Note: the PDK is modified. The flow below ran on ASAP7 with modified .lib files, in which the cells' delays, pin capacitances and power were randomly rescaled. The results are therefore not those of the original ASAP7. The other PDK files (.lef, .gds, wire RC) are unchanged.

[config.mk]
export PLATFORM = asap7
export DESIGN_NAME = uart_tx_fifo
export DESIGN_NICKNAME = d
export VERILOG_FILES = /design/src/rtl/uart_tx_fifo.sv
export SDC_FILE = /design/constraint.sdc
export NUM_CORES = 1
export LEC_CHECK = 0
export BC_NLDM_LIB_FILES = /design/modified/asap7sc7p5t_AO_RVT_FF_nldm_211120.lib /design/modified/asap7sc7p5t_INVBUF_RVT_FF_nldm_220122.lib /design/modified/asap7sc7p5t_OA_RVT_FF_nldm_211120.lib /design/modified/asap7sc7p5t_SIMPLE_RVT_FF_nldm_211120.lib /design/modified/asap7sc7p5t_SEQ_RVT_FF_nldm_220123.lib
export BUFFER_PORTS_ARGS = -buffer_cell BUFx2_ASAP7_75t_R
export CORE_AREA = 3 3 21.9 22.1
export CORNER = BC
export CTS_BUF_LIST = BUFx4_ASAP7_75t_R
export CTS_CLUSTER_DIAMETER = 30
export DETAILED_ROUTE_END_ITERATION = 6
export DIE_AREA = 0 0 24.9 25.1
export HOLD_SLACK_MARGIN = 15.0
export PLACE_DENSITY_LB_ADDON = 0.05
export SYNTH_ARGS = -nofsm -noshare
export SYNTH_HDL_FRONTEND = slang
export SYNTH_SLANG_ARGS = --single-unit
[constraint.sdc]
# times in ps, capacitances in fF
create_clock -name clk -period 440 [get_ports clk]
set_input_delay 22 -clock clk [delete_from_list [all_inputs] [get_ports clk]]
set_output_delay 22 -clock clk [all_outputs]
set_load 0.5 [all_outputs]
[src/rtl/uart_tx_fifo.sv]
// uart_tx_fifo: UART transmitter fed by a small power-of-two input FIFO.
// Frames are start(0), DATA_BITS data bits LSB first, an optional parity bit,
// then STOP_BITS stop bits(1). Each bit lasts div_q clocks. div_q is latched
// from divisor when a frame starts. Queued words go out back to back with no
// idle cycle between frames.
// Ports:
//   clk, reset   - clock; synchronous active-high reset
//   divisor      - clocks per bit (0 is treated as 1)
//   data, valid  - producer word and offer; accepted when valid && ready
//   ready        - FIFO not full
//   uart_tx      - serial line, idle high (registered)
//   busy         - frame in progress or FIFO non-empty
//   fifo_count   - occupied FIFO entries
module uart_tx_fifo #(
    parameter int DATA_BITS  = 8,
    parameter int PARITY     = 0,
    parameter int STOP_BITS  = 1,
    parameter int FIFO_DEPTH = 4,
    parameter int DIV_WIDTH  = 32
) (
    input  logic                               clk,
    input  logic                               reset,
    input  logic [DIV_WIDTH-1:0]               divisor,
    input  logic [DATA_BITS-1:0]               data,
    input  logic                               valid,
    output logic                               ready,
    output logic                               uart_tx,
    output logic                               busy,
    output logic [$clog2(FIFO_DEPTH+1)-1:0]    fifo_count
);
    localparam int PTR_W = $clog2(FIFO_DEPTH);
    localparam int CNT_W = $clog2(FIFO_DEPTH + 1);
    localparam int BIT_W = $clog2(DATA_BITS + 1);

    typedef enum logic [2:0] {
        S_IDLE  = 3'd0,
        S_START = 3'd1,
        S_DATA  = 3'd2,
        S_PAR   = 3'd3,
        S_STOP  = 3'd4
    } state_t;

    // Parity bit for a data word: even = XOR of bits, odd = its inverse.
    function automatic logic parity_bit(input logic [DATA_BITS-1:0] d);
        parity_bit = (PARITY == 1) ? ~(^d) : (^d);
    endfunction

    state_t                 state_r, state_s;
    logic [DATA_BITS-1:0]   mem_r [FIFO_DEPTH];
    logic [PTR_W-1:0]       wr_ptr_r, rd_ptr_r;
    logic [CNT_W-1:0]       count_r;
    logic [DATA_BITS-1:0]   shift_r;
    logic                   par_r;
    logic [DIV_WIDTH-1:0]   div_q_r;
    logic [DIV_WIDTH-1:0]   cyc_cnt_r;
    logic [BIT_W-1:0]       bit_cnt_r;
    logic                   tx_r, tx_s;
    logic                   push_s, pop_s, shift_en_s;
    logic                   bit_end_s, last_data_s, last_stop_s, ready_s;

    // ready is taken from the count only, so a full FIFO refuses a push even
    // when the same edge pops an entry.
    assign ready_s     = (count_r != CNT_W'(FIFO_DEPTH));
    assign push_s      = valid && ready_s;
    // div_q_r is never 0, so div_q_r - 1 cannot wrap.
    assign bit_end_s   = (cyc_cnt_r == (div_q_r - DIV_WIDTH'(1)));
    assign last_data_s = (bit_cnt_r == BIT_W'(DATA_BITS - 1));
    assign last_stop_s = (bit_cnt_r == BIT_W'(STOP_BITS - 1));

    assign ready      = ready_s;
    assign uart_tx    = tx_r;
    assign busy       = (state_r != S_IDLE) || (count_r != CNT_W'(0));
    assign fifo_count = count_r;

    // State register.
    always_ff @(posedge clk) begin
        if (reset) begin
            state_r <= S_IDLE;
        end else begin
            state_r <= state_s;
        end
    end

    // Next-state logic; pop_s marks the only two transitions that dequeue.
    always_comb begin
        state_s = state_r;
        pop_s   = 1'b0;
        case (state_r)
            S_IDLE: begin
                if (count_r != CNT_W'(0)) begin
                    state_s = S_START;
                    pop_s   = 1'b1;
                end else begin
                    state_s = S_IDLE;
                end
            end
            S_START: begin
                if (bit_end_s) begin
                    state_s = S_DATA;
                end else begin
                    state_s = S_START;
                end
            end
            S_DATA: begin
                if (bit_end_s && last_data_s) begin
                    state_s = (PARITY != 0) ? S_PAR : S_STOP;
                end else begin
                    state_s = S_DATA;
                end
            end
            S_PAR: begin
                if (bit_end_s) begin
                    state_s = S_STOP;
                end else begin
                    state_s = S_PAR;
                end
            end
            S_STOP: begin
                if (bit_end_s && last_stop_s) begin
                    if (count_r != CNT_W'(0)) begin
                        state_s = S_START;
                        pop_s   = 1'b1;
                    end else begin
                        state_s = S_IDLE;
                    end
                end else begin
                    state_s = S_STOP;
                end
            end
            default: begin
                state_s = S_IDLE;
            end
        endcase
    end

    // Next line level; a data bit is driven from shift_r[0] and then shifted out.
    always_comb begin
        tx_s       = tx_r;
        shift_en_s = 1'b0;
        if (pop_s) begin
            tx_s = 1'b0;
        end else if (state_r == S_IDLE) begin
            tx_s = 1'b1;
        end else if (bit_end_s) begin
            case (state_r)
                S_START: begin
                    tx_s       = shift_r[0];
                    shift_en_s = 1'b1;
                end
                S_DATA: begin
                    if (last_data_s) begin
                        tx_s = (PARITY != 0) ? par_r : 1'b1;
                    end else begin
                        tx_s       = shift_r[0];
                        shift_en_s = 1'b1;
                    end
                end
                default: begin
                    tx_s = 1'b1;
                end
            endcase
        end else begin
            tx_s = tx_r;
        end
    end

    // Registered serial output; a reset mid-frame returns the line high at once.
    always_ff @(posedge clk) begin
        if (reset) begin
            tx_r <= 1'b1;
        end else begin
            tx_r <= tx_s;
        end
    end

    // Cycle and bit counters; both restart at each bit or state boundary.
    always_ff @(posedge clk) begin
        if (reset) begin
            cyc_cnt_r <= DIV_WIDTH'(0);
            bit_cnt_r <= BIT_W'(0);
        end else if (pop_s) begin
            cyc_cnt_r <= DIV_WIDTH'(0);
            bit_cnt_r <= BIT_W'(0);
        end else if ((state_r != S_IDLE) && bit_end_s) begin
            cyc_cnt_r <= DIV_WIDTH'(0);
            bit_cnt_r <= (state_s != state_r) ? BIT_W'(0) : (bit_cnt_r + BIT_W'(1));
        end else if (state_r != S_IDLE) begin
            cyc_cnt_r <= cyc_cnt_r + DIV_WIDTH'(1);
        end else begin
            cyc_cnt_r <= cyc_cnt_r;
        end
    end

    // Frame datapath: load the head word, its parity and the bit period on a pop.
    always_ff @(posedge clk) begin
        if (reset) begin
            shift_r <= '0;
            par_r   <= 1'b0;
            div_q_r <= DIV_WIDTH'(1);
        end else if (pop_s) begin
            shift_r <= mem_r[rd_ptr_r];
            par_r   <= parity_bit(mem_r[rd_ptr_r]);
            div_q_r <= (divisor == DIV_WIDTH'(0)) ? DIV_WIDTH'(1) : divisor;
        end else if (shift_en_s) begin
            shift_r <= shift_r >> 1;
        end else begin
            shift_r <= shift_r;
        end
    end

    // FIFO storage; contents need no reset because the count guards reads.
    always_ff @(posedge clk) begin
        if (push_s) begin
            mem_r[wr_ptr_r] <= data;
        end
    end

    // FIFO pointers (wrap naturally at the power-of-two depth) and count.
    always_ff @(posedge clk) begin
        if (reset) begin
            wr_ptr_r <= PTR_W'(0);
            rd_ptr_r <= PTR_W'(0);
            count_r  <= CNT_W'(0);
        end else begin
            if (push_s) begin
                wr_ptr_r <= wr_ptr_r + PTR_W'(1);
            end
            if (pop_s) begin
                rd_ptr_r <= rd_ptr_r + PTR_W'(1);
            end
            case ({push_s, pop_s})
                2'b10:   count_r <= count_r + CNT_W'(1);
                2'b01:   count_r <= count_r - CNT_W'(1);
                default: count_r <= count_r;
            endcase
        end
    end
endmodule

[asap7_excerpts/config.mk]
# Excerpt of asap7/config.mk
# The design's config.mk overrides what is set with ?=.
export DONT_USE_CELLS          = *x1p*_ASAP7* *xp*_ASAP7*
export DONT_USE_CELLS          += SDF* ICG*
export MIN_ROUTING_LAYER       ?= M2
export MIN_CLK_ROUTING_LAYER   ?= M4
export MAX_ROUTING_LAYER       ?= M7
[asap7_excerpts/tech.lef]
# Excerpt of asap7/lef/asap7_tech_1x_201209.lef
LAYER M1
  TYPE ROUTING ;
  DIRECTION VERTICAL ;
  PITCH 0.036 ;
  WIDTH 0.018 ;
END M1
LAYER M2
  TYPE ROUTING ;
  DIRECTION HORIZONTAL ;
  WIDTH 0.018 ;
  PITCH 0.045 0.036 ;
END M2
LAYER M3
  TYPE ROUTING ;
  DIRECTION VERTICAL ;
  PITCH 0.036 ;
  WIDTH 0.018 ;
END M3
LAYER M4
  TYPE ROUTING ;
  DIRECTION HORIZONTAL ;
  PITCH 0.048 ;
  WIDTH 0.024 ;
END M4
LAYER M5
  TYPE ROUTING ;
  DIRECTION VERTICAL ;
  PITCH 0.048 ;
  WIDTH 0.024 ;
END M5
LAYER M6
  TYPE ROUTING ;
  DIRECTION HORIZONTAL ;
  PITCH 0.064 ;
  WIDTH 0.032 ;
END M6
LAYER M7
  TYPE ROUTING ;
  DIRECTION VERTICAL ;
  PITCH 0.064 ;
  WIDTH 0.032 ;
  TYPE ROUTING ;
  DIRECTION VERTICAL ;
END M7
# Excerpt of asap7/lef/asap7sc7p5t_28_R_1x_220121a.lef
SITE asap7sc7p5t
  CLASS CORE ;
  SIZE 0.054 BY 0.270 ;
END asap7sc7p5t
[asap7_excerpts/setRC.tcl]
# Excerpt of asap7/setRC.tcl
# kohm/um and fF/um, for estimates until the routed wires are extracted.
set_layer_rc -layer M2 -resistance 4.62311E-02 -capacitance 1.84542E-01
set_layer_rc -layer M3 -resistance 3.63251E-02 -capacitance 1.53955E-01
set_layer_rc -layer M4 -resistance 2.03083E-02 -capacitance 1.89434E-01
set_layer_rc -layer M5 -resistance 1.93005E-02 -capacitance 1.71593E-01
set_layer_rc -layer M6 -resistance 1.18619E-02 -capacitance 1.76146E-01
set_layer_rc -layer M7 -resistance 1.25311E-02 -capacitance 1.47030E-01
set_wire_rc -signal -resistance 3.23151E-02 -capacitance 1.73323E-01
set_wire_rc -clock -resistance 5.13971E-02 -capacitance 1.44549E-01
[asap7_excerpts/modified/cells.lib]
/* modified .lib (not the original values) */
/* An excerpt, not the whole library; the values are the modified ones that the flow read. Cells:
   for some kinds of gate, the type with the most total area after synthesis of the first run. It
   also covers part of the worst setup path after synthesis of the first run. Delay tables are given
   for some arcs of that path, cut to the rows and columns near its slews and loads. The other
   tables are samples, cut to their first index points. All files have the units and conditions of
   the first. Other cells, attributes and tables are omitted. */
/* /design/modified/asap7sc7p5t_AO_RVT_FF_nldm_211120.lib (modified) */
library (asap7sc7p5t_AO_RVT_FF_nldm_211120) {
  delay_model : table_lookup;
  capacitive_load_unit (1,ff);
  leakage_power_unit : "1pW";
  time_unit : "1ps";
  voltage_unit : "1V";
  nom_voltage : 0.77;
  lu_table_template (delay_template_7x7_x1) {
    variable_1 : input_net_transition;
    variable_2 : total_output_net_capacitance;
  }
  cell (AO21x1_ASAP7_75t_R) {
    area : 0.08748;
    leakage_power () {
      value : 120.562;
    }
    pin (Y) {
      direction : output;
      function : "(A1 * A2) + (B)";
    }
    pin (A1) {
      direction : input;
      capacitance : 0.539407;
    }
    pin (A2) {
      direction : input;
      capacitance : 0.551731;
    }
    pin (B) {
      direction : input;
      capacitance : 0.551983;
    }
  }
  cell (AO31x2_ASAP7_75t_R) {
    area : 0.23328;
    pin (Y) {
      direction : output;
      function : "(A1 * A2 * A3) + (B)";
      timing () {
        related_pin : "A2";
        timing_sense : positive_unate;
        timing_type : combinational;
        cell_fall (delay_template_7x7_x1) {
          index_1 ("10, 20, 40");
          index_2 ("1.44, 2.88");
          values ( \
            "23.5984, 27.0075", \
            "26.7758, 30.2084", \
            "31.5053, 35.0692" \
          );
        }
      }
    }
    pin (A1) {
      direction : input;
      capacitance : 1.07585;
    }
    pin (A2) {
      direction : input;
      capacitance : 1.00717;
    }
    pin (A3) {
      direction : input;
      capacitance : 0.998412;
    }
    pin (B) {
      direction : input;
      capacitance : 0.866495;
    }
  }
}
/* /design/modified/asap7sc7p5t_INVBUF_RVT_FF_nldm_220122.lib (modified) */
library (asap7sc7p5t_INVBUF_RVT_FF_nldm_211120) {
  lu_table_template (delay_template_7x7_x1) {
    variable_1 : input_net_transition;
    variable_2 : total_output_net_capacitance;
  }
  cell (BUFx2_ASAP7_75t_R) {
    area : 0.0729;
    leakage_power () {
      value : 137.426;
    }
    pin (Y) {
      direction : output;
      function : "A";
    }
    pin (A) {
      direction : input;
      capacitance : 0.588583;
    }
  }
  cell (BUFx6f_ASAP7_75t_R) {
    area : 0.1458;
    pin (Y) {
      direction : output;
      function : "A";
      timing () {
        related_pin : "A";
        timing_sense : positive_unate;
        timing_type : combinational;
        cell_fall (delay_template_7x7_x1) {
          index_1 ("5, 10, 20");
          index_2 ("2.88, 5.76");
          values ( \
            "17.9596, 20.4712", \
            "20.5823, 23.0755", \
            "25.3185, 27.8504" \
          );
        }
      }
    }
    pin (A) {
      direction : input;
      capacitance : 1.35982;
    }
  }
  cell (INVx1_ASAP7_75t_R) {
    area : 0.04374;
    leakage_power () {
      value : 41.7487;
    }
    pin (Y) {
      direction : output;
      function : "!A";
      timing () {
        related_pin : "A";
        timing_sense : negative_unate;
        timing_type : combinational;
        cell_rise (delay_template_7x7_x1) {
          index_1 ("5, 10, 20");
          index_2 ("0.72, 1.44");
          values ( \
            "5.97175, 8.24243", \
            "7.67116, 10.176", \
            "10.0762, 13.4033" \
          );
        }
      }
    }
    pin (A) {
      direction : input;
      capacitance : 0.656367;
    }
  }
}
/* /design/modified/asap7sc7p5t_OA_RVT_FF_nldm_211120.lib (modified) */
library (asap7sc7p5t_OA_RVT_FF_nldm_211120) {
  lu_table_template (delay_template_7x7_x1) {
    variable_1 : input_net_transition;
    variable_2 : total_output_net_capacitance;
  }
  power_lut_template (power_template_7x7_x1) {
    variable_1 : input_transition_time;
    variable_2 : total_output_net_capacitance;
  }
  cell (OA211x2_ASAP7_75t_R) {
    area : 0.11664;
    leakage_power () {
      value : 96.6856;
    }
    pin (Y) {
      direction : output;
      function : "(A1 * B * C) + (A2 * B * C)";
      timing () {
        related_pin : "A1";
        timing_sense : positive_unate;
        timing_type : combinational;
        cell_rise (delay_template_7x7_x1) {
          index_1 ("5, 10");
          index_2 ("1.44, 2.88, 5.76");
          values ( \
            "18.7782, 21.5762, 26.1974", \
            "20.1553, 22.8605, 27.5039" \
          );
        }
      }
      internal_power () {
        related_pin : "C";
        when : "(!A1 * A2 * B)";
        rise_power (power_template_7x7_x1) {
          index_1 ("5, 10");
          index_2 ("1.44, 2.88");
          values ( \
            "0.159635, 0.163808", \
            "0.158154, 0.162186" \
          );
        }
      }
    }
    pin (A1) {
      direction : input;
      capacitance : 0.416698;
    }
    pin (A2) {
      direction : input;
      capacitance : 0.439223;
    }
    pin (B) {
      direction : input;
      capacitance : 0.336503;
    }
    pin (C) {
      direction : input;
      capacitance : 0.344391;
    }
  }
}
/* /design/modified/asap7sc7p5t_SIMPLE_RVT_FF_nldm_211120.lib (modified) */
library (asap7sc7p5t_SIMPLE_RVT_FF_nldm_250407) {
  lu_table_template (delay_template_7x7) {
    variable_1 : input_net_transition;
    variable_2 : total_output_net_capacitance;
  }
  power_lut_template (power_template_7x7) {
    variable_1 : input_transition_time;
    variable_2 : total_output_net_capacitance;
  }
  cell (AND2x4_ASAP7_75t_R) {
    area : 0.1458;
    pin (Y) {
      direction : output;
      function : "(A * B)";
      timing () {
        related_pin : "B";
        timing_sense : positive_unate;
        timing_type : combinational;
        cell_rise (delay_template_7x7) {
          index_1 ("5, 10");
          index_2 ("2.88, 5.76");
          values ( \
            "11.8013, 13.898", \
            "13.0253, 15.1187" \
          );
        }
      }
    }
    pin (A) {
      direction : input;
      capacitance : 1.06059;
    }
    pin (B) {
      direction : input;
      capacitance : 1.02206;
    }
  }
  cell (AND3x1_ASAP7_75t_R) {
    area : 0.08748;
    cell_leakage_power : 89.6304;
    leakage_power () {
      value : 89.6304;
    }
    pin (Y) {
      direction : output;
      function : "(A * B * C)";
    }
    pin (A) {
      direction : input;
      capacitance : 0.614123;
    }
    pin (B) {
      direction : input;
      capacitance : 0.5757;
    }
    pin (C) {
      direction : input;
      capacitance : 0.606692;
    }
  }
  cell (NAND2x1_ASAP7_75t_R) {
    area : 0.08748;
    cell_leakage_power : 79.5949;
    leakage_power () {
      value : 79.5949;
    }
    pin (Y) {
      direction : output;
      function : "(!A) + (!B)";
      timing () {
        related_pin : "A";
        timing_sense : negative_unate;
        timing_type : combinational;
        cell_rise (delay_template_7x7) {
          index_1 ("5, 10");
          index_2 ("0.72, 1.44");
          values ( \
            "8.91818, 11.2208", \
            "10.8031, 13.1194" \
          );
        }
      }
      internal_power () {
        related_pin : "B";
        rise_power (power_template_7x7) {
          index_1 ("5, 10, 20");
          index_2 ("0.72, 1.44");
          values ( \
            "0.150215, 0.164234", \
            "0.137005, 0.149168", \
            "0.132335, 0.139611" \
          );
        }
      }
    }
    pin (A) {
      direction : input;
      capacitance : 0.809235;
    }
    pin (B) {
      direction : input;
      capacitance : 0.810412;
    }
  }
  cell (NOR2x1_ASAP7_75t_R) {
    area : 0.08748;
    cell_leakage_power : 75.6903;
    leakage_power () {
      value : 75.6903;
    }
    pin (Y) {
      direction : output;
      function : "(!A * !B)";
      timing () {
        related_pin : "A";
        timing_sense : negative_unate;
        timing_type : combinational;
        cell_rise (delay_template_7x7) {
          index_1 ("5, 10");
          index_2 ("0.72, 1.44");
          values ( \
            "7.96274, 10.1797", \
            "9.39302, 11.6807" \
          );
        }
      }
    }
    pin (A) {
      direction : input;
      capacitance : 0.926024;
    }
    pin (B) {
      direction : input;
      capacitance : 0.938561;
    }
  }
  cell (OR2x2_ASAP7_75t_R) {
    area : 0.08748;
    cell_leakage_power : 173.014;
    leakage_power () {
      value : 173.014;
    }
    pin (Y) {
      direction : output;
      function : "(A) + (B)";
    }
    pin (A) {
      direction : input;
      capacitance : 0.562637;
    }
    pin (B) {
      direction : input;
      capacitance : 0.560601;
    }
  }
  cell (OR4x2_ASAP7_75t_R) {
    area : 0.11664;
    pin (Y) {
      direction : output;
      function : "(A) + (B) + (C) + (D)";
      timing () {
        related_pin : "C";
        timing_sense : positive_unate;
        timing_type : combinational;
        cell_fall (delay_template_7x7) {
          index_1 ("20, 40, 80");
          index_2 ("2.88, 5.76");
          values ( \
            "43.7151, 49.9042", \
            "47.7078, 53.9069", \
            "54.1514, 60.5656" \
          );
        }
      }
    }
    pin (A) {
      direction : input;
      capacitance : 0.643814;
    }
    pin (B) {
      direction : input;
      capacitance : 0.601691;
    }
    pin (C) {
      direction : input;
      capacitance : 0.599449;
    }
    pin (D) {
      direction : input;
      capacitance : 0.617121;
    }
  }
  cell (OR5x2_ASAP7_75t_R) {
    area : 0.13122;
    pin (Y) {
      direction : output;
      function : "(A) + (B) + (C) + (D) + (E)";
      timing () {
        related_pin : "D";
        timing_sense : positive_unate;
        timing_type : combinational;
        cell_fall (delay_template_7x7) {
          index_1 ("10, 20");
          index_2 ("2.88, 5.76, 11.52");
          values ( \
            "50.5066, 57.2573, 68.1621", \
            "52.4458, 59.2018, 70.1076" \
          );
        }
      }
    }
    pin (A) {
      direction : input;
      capacitance : 0.555918;
    }
    pin (B) {
      direction : input;
      capacitance : 0.512092;
    }
    pin (C) {
      direction : input;
      capacitance : 0.510143;
    }
    pin (D) {
      direction : input;
      capacitance : 0.510021;
    }
    pin (E) {
      direction : input;
      capacitance : 0.551155;
    }
  }
  cell (XNOR2x2_ASAP7_75t_R) {
    area : 0.16038;
    cell_leakage_power : 237.722;
    leakage_power () {
      value : 237.722;
    }
    pin (Y) {
      direction : output;
      function : "(A * B) + (!A * !B)";
    }
    pin (A) {
      direction : input;
      capacitance : 1.04977;
    }
    pin (B) {
      direction : input;
      capacitance : 0.98391;
    }
  }
  cell (XOR2x2_ASAP7_75t_R) {
    area : 0.16038;
    pin (Y) {
      direction : output;
      function : "(A * !B) + (!A * B)";
      timing () {
        related_pin : "B";
        timing_sense : non_unate;
        timing_type : combinational;
        cell_rise (delay_template_7x7) {
          index_1 ("10, 20");
          index_2 ("1.44, 2.88, 5.76");
          values ( \
            "29.7088, 32.7808, 38.0097", \
            "33.1722, 36.2416, 41.4731" \
          );
        }
      }
    }
    pin (A) {
      direction : input;
      capacitance : 0.965951;
    }
    pin (B) {
      direction : input;
      capacitance : 1.04929;
    }
  }
}
/* /design/modified/asap7sc7p5t_SEQ_RVT_FF_nldm_220123.lib (modified) */
library (asap7sc7p5t_SEQ_RVT_FF_nldm_220123) {
  lu_table_template (delay_template_7x7) {
    variable_1 : input_net_transition;
    variable_2 : total_output_net_capacitance;
  }
  power_lut_template (passive_power_template_7x1) {
    variable_1 : input_transition_time;
  }
  cell (DFFHQNx1_ASAP7_75t_R) {
    area : 0.2916;
    leakage_power () {
      value : 227.554;
    }
    pin (QN) {
      direction : output;
      function : "IQN";
      timing () {
        related_pin : "CLK";
        timing_sense : non_unate;
        timing_type : rising_edge;
        cell_fall (delay_template_7x7) {
          index_1 ("5, 10");
          index_2 ("0.72, 1.44");
          values ( \
            "32.5432, 36.1469", \
            "34.0835, 37.6903" \
          );
        }
      }
    }
    pin (CLK) {
      direction : input;
      capacitance : 0.443708;
      internal_power () {
        when : "(!D * !QN)";
        fall_power (passive_power_template_7x1) {
          index_1 ("5, 10");
          values ( \
            "0.408765, 0.405466" \
          );
        }
      }
    }
    pin (D) {
      direction : input;
      capacitance : 0.528147;
    }
    ff (IQN,IQNN) {
      clocked_on : "CLK";
      next_state : "!D";
    }
  }
}
(results with the modified .lib)
Use of the excerpt's cells after synthesis of the first run
{"lib_cell": "DFFHQNx1", "n": 121, "total_area_um2": 35.284}
{"lib_cell": "NAND2x1", "n": 75, "total_area_um2": 6.561}
{"lib_cell": "OA211x2", "n": 51, "total_area_um2": 5.949}
{"lib_cell": "XNOR2x2", "n": 35, "total_area_um2": 5.613}
{"lib_cell": "AND3x1", "n": 57, "total_area_um2": 4.986}
{"lib_cell": "AO21x1", "n": 57, "total_area_um2": 4.986}
{"lib_cell": "BUFx2", "n": 67, "total_area_um2": 4.884}
{"lib_cell": "XOR2x2", "n": 23, "total_area_um2": 3.689}
{"lib_cell": "NOR2x1", "n": 41, "total_area_um2": 3.587}
{"lib_cell": "OR2x2", "n": 32, "total_area_um2": 2.799}
{"lib_cell": "INVx1", "n": 52, "total_area_um2": 2.274}
{"lib_cell": "AO31x2", "n": 2, "total_area_um2": 0.467}
{"lib_cell": "BUFx6f", "n": 2, "total_area_um2": 0.292}
{"lib_cell": "AND2x4", "n": 1, "total_area_um2": 0.146}
{"lib_cell": "OR5x2", "n": 1, "total_area_um2": 0.131}
{"lib_cell": "OR4x2", "n": 1, "total_area_um2": 0.117}
{"lib_cell": "types not in the excerpt (21)", "n": 226, "total_area_um2": 24.188}
{"lib_cell": "total", "n": 844, "total_area_um2": 105.953}

Cell delays on the worst setup path before layout of the first run
No wires, ideal clock.
{"block": "synth_path_start", "kind": "reg-to-reg", "launch_clk_at_ps": 0.0}
{"lib_cell": "DFFHQNx1", "arc": "CLK -> QN", "edge_in_out": "rise -> fall", "input_transition_ps": 0.0, "load_cap_fF": 1.36, "arc_delay_ps": 34.2}
{"lib_cell": "BUFx6f", "arc": "A -> Y", "edge_in_out": "fall -> fall", "input_transition_ps": 17.0, "load_cap_fF": 5.59, "arc_delay_ps": 26.3}
{"lib_cell": "AO31x2", "arc": "A2 -> Y", "edge_in_out": "fall -> fall", "input_transition_ps": 12.9, "load_cap_fF": 2.51, "arc_delay_ps": 27.1}
{"lib_cell": "OR5x1", "arc": "D -> Y", "edge_in_out": "fall -> fall", "input_transition_ps": 15.2, "load_cap_fF": 1.36, "arc_delay_ps": 42.0}
{"lib_cell": "BUFx6f", "arc": "A -> Y", "edge_in_out": "fall -> fall", "input_transition_ps": 17.9, "load_cap_fF": 5.04, "arc_delay_ps": 26.2}
{"lib_cell": "OR5x2", "arc": "D -> Y", "edge_in_out": "fall -> fall", "input_transition_ps": 12.3, "load_cap_fF": 4.12, "arc_delay_ps": 53.8}
{"lib_cell": "OR4x2", "arc": "C -> Y", "edge_in_out": "fall -> fall", "input_transition_ps": 25.1, "load_cap_fF": 3.07, "arc_delay_ps": 45.1}
{"lib_cell": "OR3x2", "arc": "C -> Y", "edge_in_out": "fall -> fall", "input_transition_ps": 19.7, "load_cap_fF": 2.92, "arc_delay_ps": 35.3}
{"lib_cell": "OR3x2", "arc": "C -> Y", "edge_in_out": "fall -> fall", "input_transition_ps": 16.8, "load_cap_fF": 2.57, "arc_delay_ps": 33.9}
{"lib_cell": "OR3x2", "arc": "C -> Y", "edge_in_out": "fall -> fall", "input_transition_ps": 15.8, "load_cap_fF": 2.92, "arc_delay_ps": 34.6}
{"lib_cell": "OR3x1", "arc": "C -> Y", "edge_in_out": "fall -> fall", "input_transition_ps": 16.8, "load_cap_fF": 1.61, "arc_delay_ps": 29.3}
{"lib_cell": "XOR2x2", "arc": "B -> Y", "edge_in_out": "fall -> rise", "input_transition_ps": 16.0, "load_cap_fF": 1.02, "arc_delay_ps": 30.9}
{"lib_cell": "AND2x4", "arc": "B -> Y", "edge_in_out": "rise -> rise", "input_transition_ps": 9.2, "load_cap_fF": 0.53, "arc_delay_ps": 11.1}
{"block": "synth_path_end", "arrival_time_ps": 429.9, "required_time_ps": 425.0, "slack_ps": -4.9}

(results with the modified .lib)
==> run metrics, run 1 <==
status=finished clean; TritonRoute pass-1 iters=4; CP max FO=6; Area Growth Syn to Fin=17.3%; Synth Flop Type=DFFHQNx1; layout cell share with drive strength beyond 1=0.454; Yosys reg bits=121; WL/cell=2.32 microns; worst path cell trace=AO31x2 -> OR5x1 -> OR5x2 -> OR4x2 -> OR3x2 -> OR3x2 -> OR3x2 -> OR3x1 -> XOR2x2 -> AND2x4; Slew headroom=0.591; Synth cell types=37; RSZ-0062 raised after global routing=false; Final ANT Viol Nets=0; min Tclk post-route=420 ps; Setup violations, final=0; number of buffers created by CTS=17; MaxCap Viol Count=0; final slew viol count=0; FF-to-FF End=cyc_cnt_r[31]$_SDFFE_PP0P_; Seq/Total Area, Yosys=0.333; Fill cells=between 1500 and 2000; row cnt=69; CP max stage cell=DFFHQNx1; I/O pin count=49; Mapped Area=about 110 sq um; CTS tree=built; Hold Path Origin=data[5]; slew of the pin with the lowest slew margin=131 ps; CTS Root Cell=BUFx4; Area after DPL=110 sq um; Async SR Flop Fraction=0; post-DP HPWL=roughly 2.0 mm; Vias=8124; Worst R2R Setup Slack=20 ps; H-tree depth=4; GR Util All Layers=0.0518; setup bufs post-CTS=0; Synth warnings=1; final net count=1060; VDD IR max=a little over 3 mV; syn nets=887; Setup Crit Path Kind=flip-flop to flip-flop; global-route wire length before repair=4.10 mm; Post-Syn Instances=844; Vias per Instance=6.96; Worst EP required=521 ps; latest clock arrival within the worst-skew pair=91 ps; Pleak=~120 nW; DRC=0; Hold Path Depth=5; worst hold path type=input port to flip-flop; Initial Util=0.302; fin crit share=0.955; Core Region=351 sq um; Setup crit end kind=flip-flop; grt total ovfl=0; design area=approximately 120 sq um; largest net degree at the start of global routing=45; Final Non-Filler Cells=1168; Post-Route WL=2.71 mm; startpoint types=flip-flop; final hold violation count=0; setup TNS=0 ps; multi-input logic area=approximately 63 sq um; most used cell, CP=OR3x2; Clock Tree Buf Depth=2; PwrDens=14600 mW/mm^2; utilization after layout=0.354; Port Buf Inserts=48; GP Congestion=0.554; chip width=roughly 25 microns; CTS Sinks=between 100 and 150; CTS clk-pin slew, worst paths=26 ps; endpoint with the worst hold slack=mem_r[1][5]$_DFFE_PP_; Final Total Pwr=between 1.5 and 2 mW; Storage cell area=35.3 sq um; final clock skew=6.29 ps; vias in the first global route=around 7800; Mean Syn Cell Area=around 0.13 sq um; ANT cells=0; Vert. Die Dim=25.1 microns; Worst R2R Start=state_r[2]$_SDFF_PP0_; die area=625 sq um; Initial DRC Count=188; worst r2r path cells=10; FMAX=around 2400 MHz; cell count after placement=977; WP data arrival=501 ps; biggest cell delay along the critical path=approximately 52 ps
[metrics by stage]
stage / hold WS, ps / setup slack (ps)
after global routing: 15.6 / 1.89
after floorplan: 32.1 / 1.99
final: 21.1 / 19.7
after CTS: 15.1 / 12.6
after global placement: 43.2 / 23.9
after detailed placement: 43.5 / 21.8
[per-layer routing]
layer | share of wire | wire length [microns] | vias up | GRT usage
M3 | 0.50 | 1360 | 303 | 0.108
M2 | 0.39 | 1060 | 4445 | 0.106
M6 | 0 | 0 | 2 | 0
M1 | - | - | 3295 | -
M7 | 0 | 0 | - | 0
M4 | 0.057 | 155 | 75 | 0.0180
M5 | 0.047 | 128 | 4 | 0.0191
[cell usage after synthesis (13+ instances only)]
master,instances,area (sq um)
OR3x1,27,2.36
OA21x2,20,2.04
NAND2x1,75,6.56
AND2x2,33,2.89
OR2x2,32,2.80
INVx1,52,2.27
XOR2x2,23,3.69
NOR2x1,41,3.59
OA211x2,51,5.95
AND5x1,19,2.22
BUFx2,67,4.88
OAI21x1,16,1.87
XNOR2x2,35,5.61
AOI21x1,13,1.52
AND4x1,42,4.29
AO21x1,57,4.99
DFFHQNx1,121,35.3
AND3x1,57,4.99
[registers in the layout (all words and copies together) (netlist names), named ones only]
register,count
bit_cnt_r,4
cyc_cnt_r,32
div_q_r,32
fifo_count,3
mem_r,32
rd_ptr_r,2
shift_r,8
state_r,3
uart_tx,1
wr_ptr_r,2
[cells by family (layout without fill, tap and decap cells)]
logic type | after synthesis | count (layout) | synth area share
AOI/OAI and AO/OA | 175 | 175 | 0.181
DFF | 121 | 121 | 0.333
and+or+nand+nor | 361 | 361 | 0.321
buffers and inverters | 129 | 315 | 0.0772
xor gates and xnor gates | 58 | 58 | 0.0878
[cells in the final DEF, fill, tap and decap left out, types with 27 or more instances in the layout]
| cell | Yosys | routed |
|---|---|---|
| NAND2x1 | 75 | 75 |
| AND4x1 | 42 | 41 |
| BUFx2 | 67 | 207 |
| OR3x1 | 27 | 27 |
| AO21x1 | 57 | 57 |
| OA211x2 | 51 | 51 |
| OR2x2 | 32 | 32 |
| INVx1 | 52 | 55 |
| XNOR2x2 | 35 | 35 |
| AND3x1 | 57 | 57 |
| DFFHQNx1 | 121 | 121 |
| AND2x2 | 33 | 33 |
| NOR2x1 | 41 | 41 |
[critical path, delay by kind of cell, from the launching register on]
kind	cells	cell delay (ps)
AOI/OAI and AO/OA	1	37
xor gates and xnor gates	1	32
DFF	1	52
and+or+nand+nor	8	286
[how the worst max path moves through the flow]
stage / start / to / slack [ps] / cells after the start
2_1_floorplan: state_r[1]$_SDFF_PP0_ / cyc_cnt_r[31]$_SDFFE_PP0P_ / 2 / 12
6_report: state_r[2]$_SDFF_PP0_ / cyc_cnt_r[31]$_SDFFE_PP0P_ / 20 / 10
4_1_cts: div_q_r[9]$_SDFFE_PP0P_ / fifo_count[1]$_SDFFE_PP0P_ / 13 / 12
5_1_grt: div_q_r[3]$_SDFFE_PP0P_ / fifo_count[1]$_SDFFE_PP0P_ / 2 / 13
3_5_place_dp: state_r[2]$_SDFF_PP0_ / cyc_cnt_r[31]$_SDFFE_PP0P_ / 22 / 10
3_3_place_gp: state_r[2]$_SDFF_PP0_ / cyc_cnt_r[31]$_SDFFE_PP0P_ / 24 / 10
[what timing repair did]
action | CTS | global route
hold endpoints to repair | 76 | 3
hold buffers | 156 | 3
resized for setup | 0 | 1
setup endpoints to repair | 0 | 2
[report_power, final]
group          leakage (nW)  internal, mW  switching [mW]
registers              29.3         0.353           0.135
logic                  84.8         0.546           0.545
clock network          3.06        0.0827           0.157
total                   117         0.981           0.837
[area by class of cell]
| type | instances | area share |
|---|---|---|
| multi-input combinational | 594 | 0.503 |
| sequential | 121 | 0.284 |
| timing repair buffer | 231 | 0.139 |
| tap | 138 | 0.0324 |
| inverter | 52 | 0.0183 |
| clock buffer | 19 | 0.0156 |
| clock inverter | 13 | 0.00739 |
Power figures use the tool's default switching activity.
==> inputs of run 2 (changes only) <==
--- a/config.mk
+++ b/config.mk
@@ -5,14 +5,15 @@
 export SDC_FILE = /design/constraint.sdc
 export NUM_CORES = 1
 export LEC_CHECK = 0
+export ABC_AREA = 1
 export BC_NLDM_LIB_FILES = /design/modified/asap7sc7p5t_AO_RVT_FF_nldm_211120.lib /design/modified/asap7sc7p5t_INVBUF_RVT_FF_nldm_220122.lib /design/modified/asap7sc7p5t_OA_RVT_FF_nldm_211120.lib /design/modified/asap7sc7p5t_SIMPLE_RVT_FF_nldm_211120.lib /design/modified/asap7sc7p5t_SEQ_RVT_FF_nldm_220123.lib
 export BUFFER_PORTS_ARGS = -buffer_cell BUFx2_ASAP7_75t_R
-export CORE_AREA = 3 3 21.9 22.1
+export CORE_AREA = 3 3 22.9 23.1
 export CORNER = BC
 export CTS_BUF_LIST = BUFx4_ASAP7_75t_R
 export CTS_CLUSTER_DIAMETER = 30
 export DETAILED_ROUTE_END_ITERATION = 6
-export DIE_AREA = 0 0 24.9 25.1
+export DIE_AREA = 0 0 25.9 26.1
 export HOLD_SLACK_MARGIN = 15.0
 export PLACE_DENSITY_LB_ADDON = 0.05
 export SYNTH_ARGS = -nofsm -noshare
(results with the modified .lib)
==> run 2 against run 1 <==
  * Design area up 11%
  * Fmax up 3.2%
  * Setup slack better by 13 ps
  * Clock-buffer cell count up 1
  * Flip-flop and latch count unchanged
  * Clock power up 3%
  * Clock skew down 0.16 ps
  * Cell count up 17%
==> run metrics, run 2 <==
synth top area cells=DFFHQNx1 (30%), NAND2x1 (13%), OAI21x1 (7.2%), NOR2x1 (6.3%), AND3x1 (5.4%); layout cell share with drive strength beyond 1=0.358; row cnt=73; largest net degree at the start of global routing=34; worst hold path type=input port to flip-flop; FMAX=around 2500 MHz; family with the most delay on the worst path=simple AND/OR/NAND/NOR gates; WP data arrival=about 500 ps; Seq/Total Area, Yosys=0.301; slew of the pin with the lowest slew margin=109 ps; Synth warnings=1; TritonRoute pass-1 iters=4; Synth cell types=32; Port Buf Inserts=between 40 and 50; dominant cell type by area after synthesis=DFFHQNx1; Area Growth Syn to Fin=17.3%; chip width=25.9 microns; Setup Crit Path Kind=flip-flop to flip-flop; Initial Util=0.299; Yosys top cell area share=0.301; CTS Sinks=121; die area=676 sq um; Mapped Area=117 sq um; Vert. Die Dim=around 26 microns; Setup crit end kind=flip-flop; Slew headroom=0.658; Clock Tree Buf Depth=2; ANT cells=0; startpoint types=flip-flop; Post-Syn Instances=1014; post-DP HPWL=approximately 2.2 mm; DRC=0; worst r2r path cells=18; Final Non-Filler Cells=1370; CP max stage cell=DFFHQNx1; commonest non-fill, non-tap cells in the layout=BUFx2 (224), NAND2x1 (176), INVx1 (146); crit path from=div_q_r[16]$_SDFFE_PP0P_; final net count=between 1000 and 1500; syn nets=between 1000 and 1500; Pleak=116 nW; Largest regs=cyc_cnt_r x32, div_q_r x32, mem_r x32; CTS tree=built; Core Region=approximately 390 sq um; final hold violation count=0; H-tree depth=4; final slew viol count=0; VDD IR max=a little under 3 mV; setup TNS=0 ps; final clock skew=6.13 ps; Mean Syn Cell Area=around 0.12 sq um; Hold Path Depth=6; I/O pin count=just under 50; Vias=8475; biggest cell delay along the critical path=53 ps; most frequent cell after synthesis=NAND2x1; vias in the first global route=8254; worst path cell trace=NAND2x1 -> NOR2x2 -> NAND2x1 -> NOR2x1 -> NAND2x1 -> NAND2x1 -> INVx1 -> NOR2x1 -> NAND2x1 -> NAND2x1 -> NAND3x1 -> OAI21x1 -> NAND2x2 -> BUFx12f -> BUFx6f -> NAND2x1 -> OA211x2 -> BUFx2; RSZ-0062 raised after global routing=false; CP max FO=25; latest clock arrival within the worst-skew pair=94 ps; number of buffers created by CTS=17; most used cell, CP=NAND2x1; WP depth=18; Final ANT Viol Nets=0; CTS clk-pin slew, worst paths=26 ps; Synth top cells by count=NAND2x1 (176), INVx1 (143), DFFHQNx1 (121); most common cell after layout, fill and taps aside=BUFx2; Vias per Instance=6.19; Worst R2R Setup Slack=approximately 33 ps; min Tclk post-route=407 ps; Initial DRC Count=94; Worst R2R Start=div_q_r[16]$_SDFFE_PP0P_; fin crit share=0.925; Setup violations, final=0; Synth Flop Type=DFFHQNx1; Yosys reg bits=121; Async SR Flop Fraction=0; Fill cells=2002; CTS Root Cell=BUFx4; global-route wire length before repair=between 4 and 5 mm; PwrDens=15300 mW/mm^2; Post-Route WL=2.88 mm; WL/cell=2.10 microns; Hold Path Origin=reset; cell count after placement=1161; status=finished clean; MaxCap Viol Count=0; GP Congestion=0.540; grt total ovfl=0; GR Util All Layers=0.0522; crit path buf inv count=4; Worst EP required=roughly 530 ps
-- run 2: cell count changes after synthesis, moves of 15 or more --
cell	change
NAND2x1	+101
NOR2x1	+43
XNOR2x2	-18
OAI21x1	+56
OR3x1	-27
AND5x1	-16
OA211x2	-20
BUFx2	-20
OR2x2	-27
AND3x1	+15
AND4x1	-31
INVx1	+91
-- run 2: metal layers --
metal	global-route usage	vias up	share of wire	wire length (microns)
M1	-	3639	-	-
M2	0.111	4594	0.42	1220
M3	0.108	175	0.50	1440
M4	0.0190	65	0.049	141
M5	0.0143	2	0.028	82
M6	0	0	0	0
M7	0	-	0	0
-- run 2: repair_timing --
action / 4_1_cts / 5_1_grt
setup buffers: 0 / 1
endpoints found under the setup margin: 0 / 30
hold endpoints to repair: 72 / 0
gates resized for setup: 0 / 4
hold buffers: 176 / 0
-- run 2: cells by family (layout without fill, tap and decap cells) --
family | Yosys count | after routing | share of synthesized area
buffers and inverters | 202 | 412 | 0.0939
XOR/XNOR | 42 | 42 | 0.0575
AO/OA/AOI/OAI | 203 | 203 | 0.187
flip-flops | 121 | 121 | 0.301
AND/OR/NAND/NOR | 446 | 446 | 0.360
-- run 2: path summary, 6_finish.rpt --
path,end
max reg2reg,div_q_r[20]$_SDFFE_PP0P_
min reg2reg,flip-flop
min,shift_r[7]$_SDFFE_PP0P_
max,div_q_r[20]$_SDFFE_PP0P_
-- run 2: layout make-up --
| cell class | count | area (sq um) | share of cell area |
|---|---|---|---|
| clock buffer | 20 | 2.04 | 0.0149 |
| sequential | 121 | 35.3 | 0.257 |
| timing repair buffer | 235 | 17.6 | 0.128 |
| clock inverter | 12 | 0.889 | 0.00648 |
| inverter | 145 | 6.37 | 0.0464 |
| multi-input combinational | 691 | 70.8 | 0.516 |
| tap | 146 | 4.26 | 0.0310 |
-- run 2: tightest hold or removal path, stage by stage --
cell	delay [ps]
BUFx2	15
BUFx2	19
BUFx2	23
BUFx2	29
NOR2x1	12
OA21x2	11
-- run 2: through the flow --
step	cell area, sq um	hold slack [ps]	util	setup slack, ps	power [mW]
2_1_floorplan	117	18.6	-	77.9	1.68
3_3_place_gp	121	41.8	0.310	21.0	1.83
3_5_place_dp	121	41.6	0.310	18.6	1.82
4_1_cts	137	20.0	0.350	6.72	2.12
5_1_grt	137	20.8	0.351	9.46	2.24
6_report	137	26.0	0.351	32.9	2.10
-- run 2: power breakdown --
group / internal, mW / switching (mW) / total, mW
Clock: 0.0864 / 0.160 / 0.247
Combinational: 0.529 / 0.810 / 1.34
Sequential: 0.376 / 0.142 / 0.518
==> inputs of run 3 (changes only) <==
--- a/config.mk
+++ b/config.mk
@@ -8,14 +8,14 @@
 export ABC_AREA = 1
 export BC_NLDM_LIB_FILES = /design/modified/asap7sc7p5t_AO_RVT_FF_nldm_211120.lib /design/modified/asap7sc7p5t_INVBUF_RVT_FF_nldm_220122.lib /design/modified/asap7sc7p5t_OA_RVT_FF_nldm_211120.lib /design/modified/asap7sc7p5t_SIMPLE_RVT_FF_nldm_211120.lib /design/modified/asap7sc7p5t_SEQ_RVT_FF_nldm_220123.lib
 export BUFFER_PORTS_ARGS = -buffer_cell BUFx2_ASAP7_75t_R
-export CORE_AREA = 3 3 22.9 23.1
+export CORE_AREA = 1.2 1.2 21.1 21.3
 export CORNER = BC
 export CTS_BUF_LIST = BUFx4_ASAP7_75t_R
 export CTS_CLUSTER_DIAMETER = 30
 export DETAILED_ROUTE_END_ITERATION = 6
-export DIE_AREA = 0 0 25.9 26.1
+export DIE_AREA = 0 0 22.3 22.5
 export HOLD_SLACK_MARGIN = 15.0
-export PLACE_DENSITY_LB_ADDON = 0.05
+export SLEW_MARGIN = 25
 export SYNTH_ARGS = -nofsm -noshare
 export SYNTH_HDL_FRONTEND = slang
 export SYNTH_SLANG_ARGS = --single-unit
(results with the modified .lib)
==> run 3 against run 2 <==
  * Sequential power is essentially flat
  * Clock skew grew 2.5 ps
  * Global-route usage grew 0.77 points
  * Clock power is essentially flat
  * Wire length shrank 15%
  * Design area shrank 0.84%
  * Flip-flop and latch count is the same
  * First-iteration DRC count grew 40%
  * Setup slack lost 10 ps
  * Critical endpoint is now div_q_r[30]$_SDFFE_PP0P_
  * Largest cell class unchanged
==> run metrics, run 3 (synthesis results as in run 2) <==
Vias per Instance=6.24; Core Region=391 sq um; row cnt=73; Setup crit end kind=flip-flop; I/O pin count=49; Post-Route WL=2.45 mm; Setup Crit Path Kind=flip-flop to flip-flop; Initial DRC Count=132; CTS tree=built; FF-to-FF End=div_q_r[30]$_SDFFE_PP0P_; CTS Sinks=121; final clock skew=8.59 ps; layout cell share with drive strength beyond 1=0.354; min Tclk post-route=about 420 ps; Vert. Die Dim=22.5 microns; Worst R2R Start=div_q_r[1]$_SDFFE_PP0P_; Slew headroom=0.617; GP Congestion=0.562; largest net degree at the start of global routing=66; most used cell, CP=NAND2x2; Vias=around 8500; fin crit share=0.948; setup TNS=0 ps; Critical Path Sink=div_q_r[30]$_SDFFE_PP0P_; WP data arrival=497 ps; Pleak=115 nW; crit path from=div_q_r[1]$_SDFFE_PP0P_; Initial Util=0.300; Area after DPL=approximately 120 sq um; CP max FO=65; number of buffers created by CTS=17; MaxCap Viol Count=0; multi-input logic area=70.8 sq um; sw power=1.10 mW; Port Buf Inserts=48; design area=136 sq um; Worst EP required=520 ps; startpoint types=flip-flop; Final ANT Viol Nets=0; worst r2r path cells=15; worst hold path type=input port to flip-flop; RSZ-0062 raised after global routing=false; final slew viol count=0; Setup violations, final=0; die area=502 sq um; post-DP HPWL=1.87 mm; grt total ovfl=0; final net count=1242; WL/cell=1.81 microns; TritonRoute pass-1 iters=3; latest clock arrival within the worst-skew pair=91 ps; CTS Root Cell=BUFx4; final hold violation count=0; DRC=0; Seq pwr share=0.247; global-route wire length before repair=3.94 mm; Clock Tree Buf Depth=2; PwrDens=between 15000 and 20000 mW/mm^2; Int Pwr=slightly below 1 mW; Worst R2R Setup Slack=23 ps; slew of the pin with the lowest slew margin=123 ps; status=finished clean; biggest cell delay along the critical path=58 ps; chip width=around 22 microns; FMAX=2400 MHz; worst path cell trace=NAND2x2 -> NOR2x2 -> NAND2x2 -> NOR2x2 -> NAND2x1 -> OAI21x1 -> AND2x2 -> NOR3x1 -> NAND3x1 -> OAI21x1 -> NAND2x2 -> BUFx10 -> NAND2x1 -> OA211x2 -> BUFx2; Largest regs=cyc_cnt_r x32, div_q_r x32, mem_r x32; ANT cells=0; Area Growth Syn to Fin=16.3%; commonest non-fill, non-tap cells in the layout=BUFx2 (219), NAND2x1 (176), INVx1 (143); most common cell after layout, fill and taps aside=BUFx2; VDD IR max=4.23 mV; H-tree depth=4; Storage cell area=35.3 sq um; CP max stage cell=DFFHQNx2; Fill cells=1879; Hold Path Depth=5; clock share of power=0.119; GR Util All Layers=0.0600; Gate power share=0.635; vias in the first global route=8280; switch share=0.526; CTS clk-pin slew, worst paths=about 30 ps
run 3: changes by cell type in the layout (fill, tap and decap cells not counted), moves of 2 or more:
| cell | previous run | this run |
|---|---|---|
| BUFx2 | 224 | 219 |
| BUFx3 | 7 | 3 |
| BUFx4 | 20 | 18 |
| BUFx6f | 3 | 0 |
| INVx1 | 146 | 143 |
| INVx4 | 7 | 5 |
| INVx5 | 0 | 3 |
run 3: repair_timing:
item	4_1_cts	5_1_grt
hold buffers	167	4
setup endpoints to repair	0	18
setup buffers	0	0
gates resized for setup	0	5
endpoints found under the hold margin	79	4
run 3: final cells by class:
| class | instances | area share |
|---|---|---|
| clock buffer | 18 | 0.0135 |
| clock inverter | 13 | 0.00835 |
| inverter | 145 | 0.0468 |
| multi-input combinational | 691 | 0.520 |
| sequential | 121 | 0.260 |
| tap | 146 | 0.0313 |
| timing repair buffer | 223 | 0.121 |
run 3: through the flow:
stage          instances   util  power, mW  setup slack, ps  hold WS (ps)
3_3_place_gp        1155  0.309       1.77             43.5          41.0
4_1_cts             1353  0.348       2.10             17.9          15.4
6_report            1357  0.349       2.10             22.7          18.7
5_1_grt             1357  0.349       2.21             8.08          18.2
2_1_floorplan       1014      -       1.68             77.9          18.6
3_5_place_dp        1155  0.309       1.77             39.3          41.9
run 3: how the worst min path moves through the flow:
stage	slack, ps	endpoint	startpoint
finish	19	div_q_r[15]$_SDFFE_PP0P_	divisor[15]
detailed placement	42	flip-flop	rd_ptr_r[1]$_SDFFE_PP0P_
global route	18	div_q_r[16]$_SDFFE_PP0P_	divisor[16]
global placement	41	rd_ptr_r[1]$_SDFFE_PP0P_	rd_ptr_r[1]$_SDFFE_PP0P_
floorplan	19	state_r[0]$_SDFF_PP0_	reset
CTS	15	div_q_r[20]$_SDFFE_PP0P_	divisor[20]
run 3: worst max-delay path: cells and delay by family, from the launching register on:
family | cells | cell delay, ps
simple gates | 10 | 193
buf+inv | 2 | 67
flops | 1 | 58
compound gates | 3 | 55
run 3: power by group through the flow:
stage               Clock, mW  Sequential, mW  Combinational, mW
floorplan                   0           0.498               1.19
global placement            0           0.528               1.24
detailed placement          0           0.528               1.24
global route            0.266           0.529               1.42
CTS                     0.252           0.519               1.33
finish                  0.249           0.518               1.33
run 3: routing by layer:
metal / up-vias / track usage / wire (microns) / part of all wire
M3: 257 / 0.132 / 1280 / 0.52
M4: 53 / 0.0121 / 98 / 0.040
M1: 3614 / - / - / -
M2: 4539 / 0.130 / 1010 / 0.41
M6: 0 / 0 / 0 / 0
M7: - / 0 / 0 / 0
M5: 0 / 0.0148 / 67 / 0.027
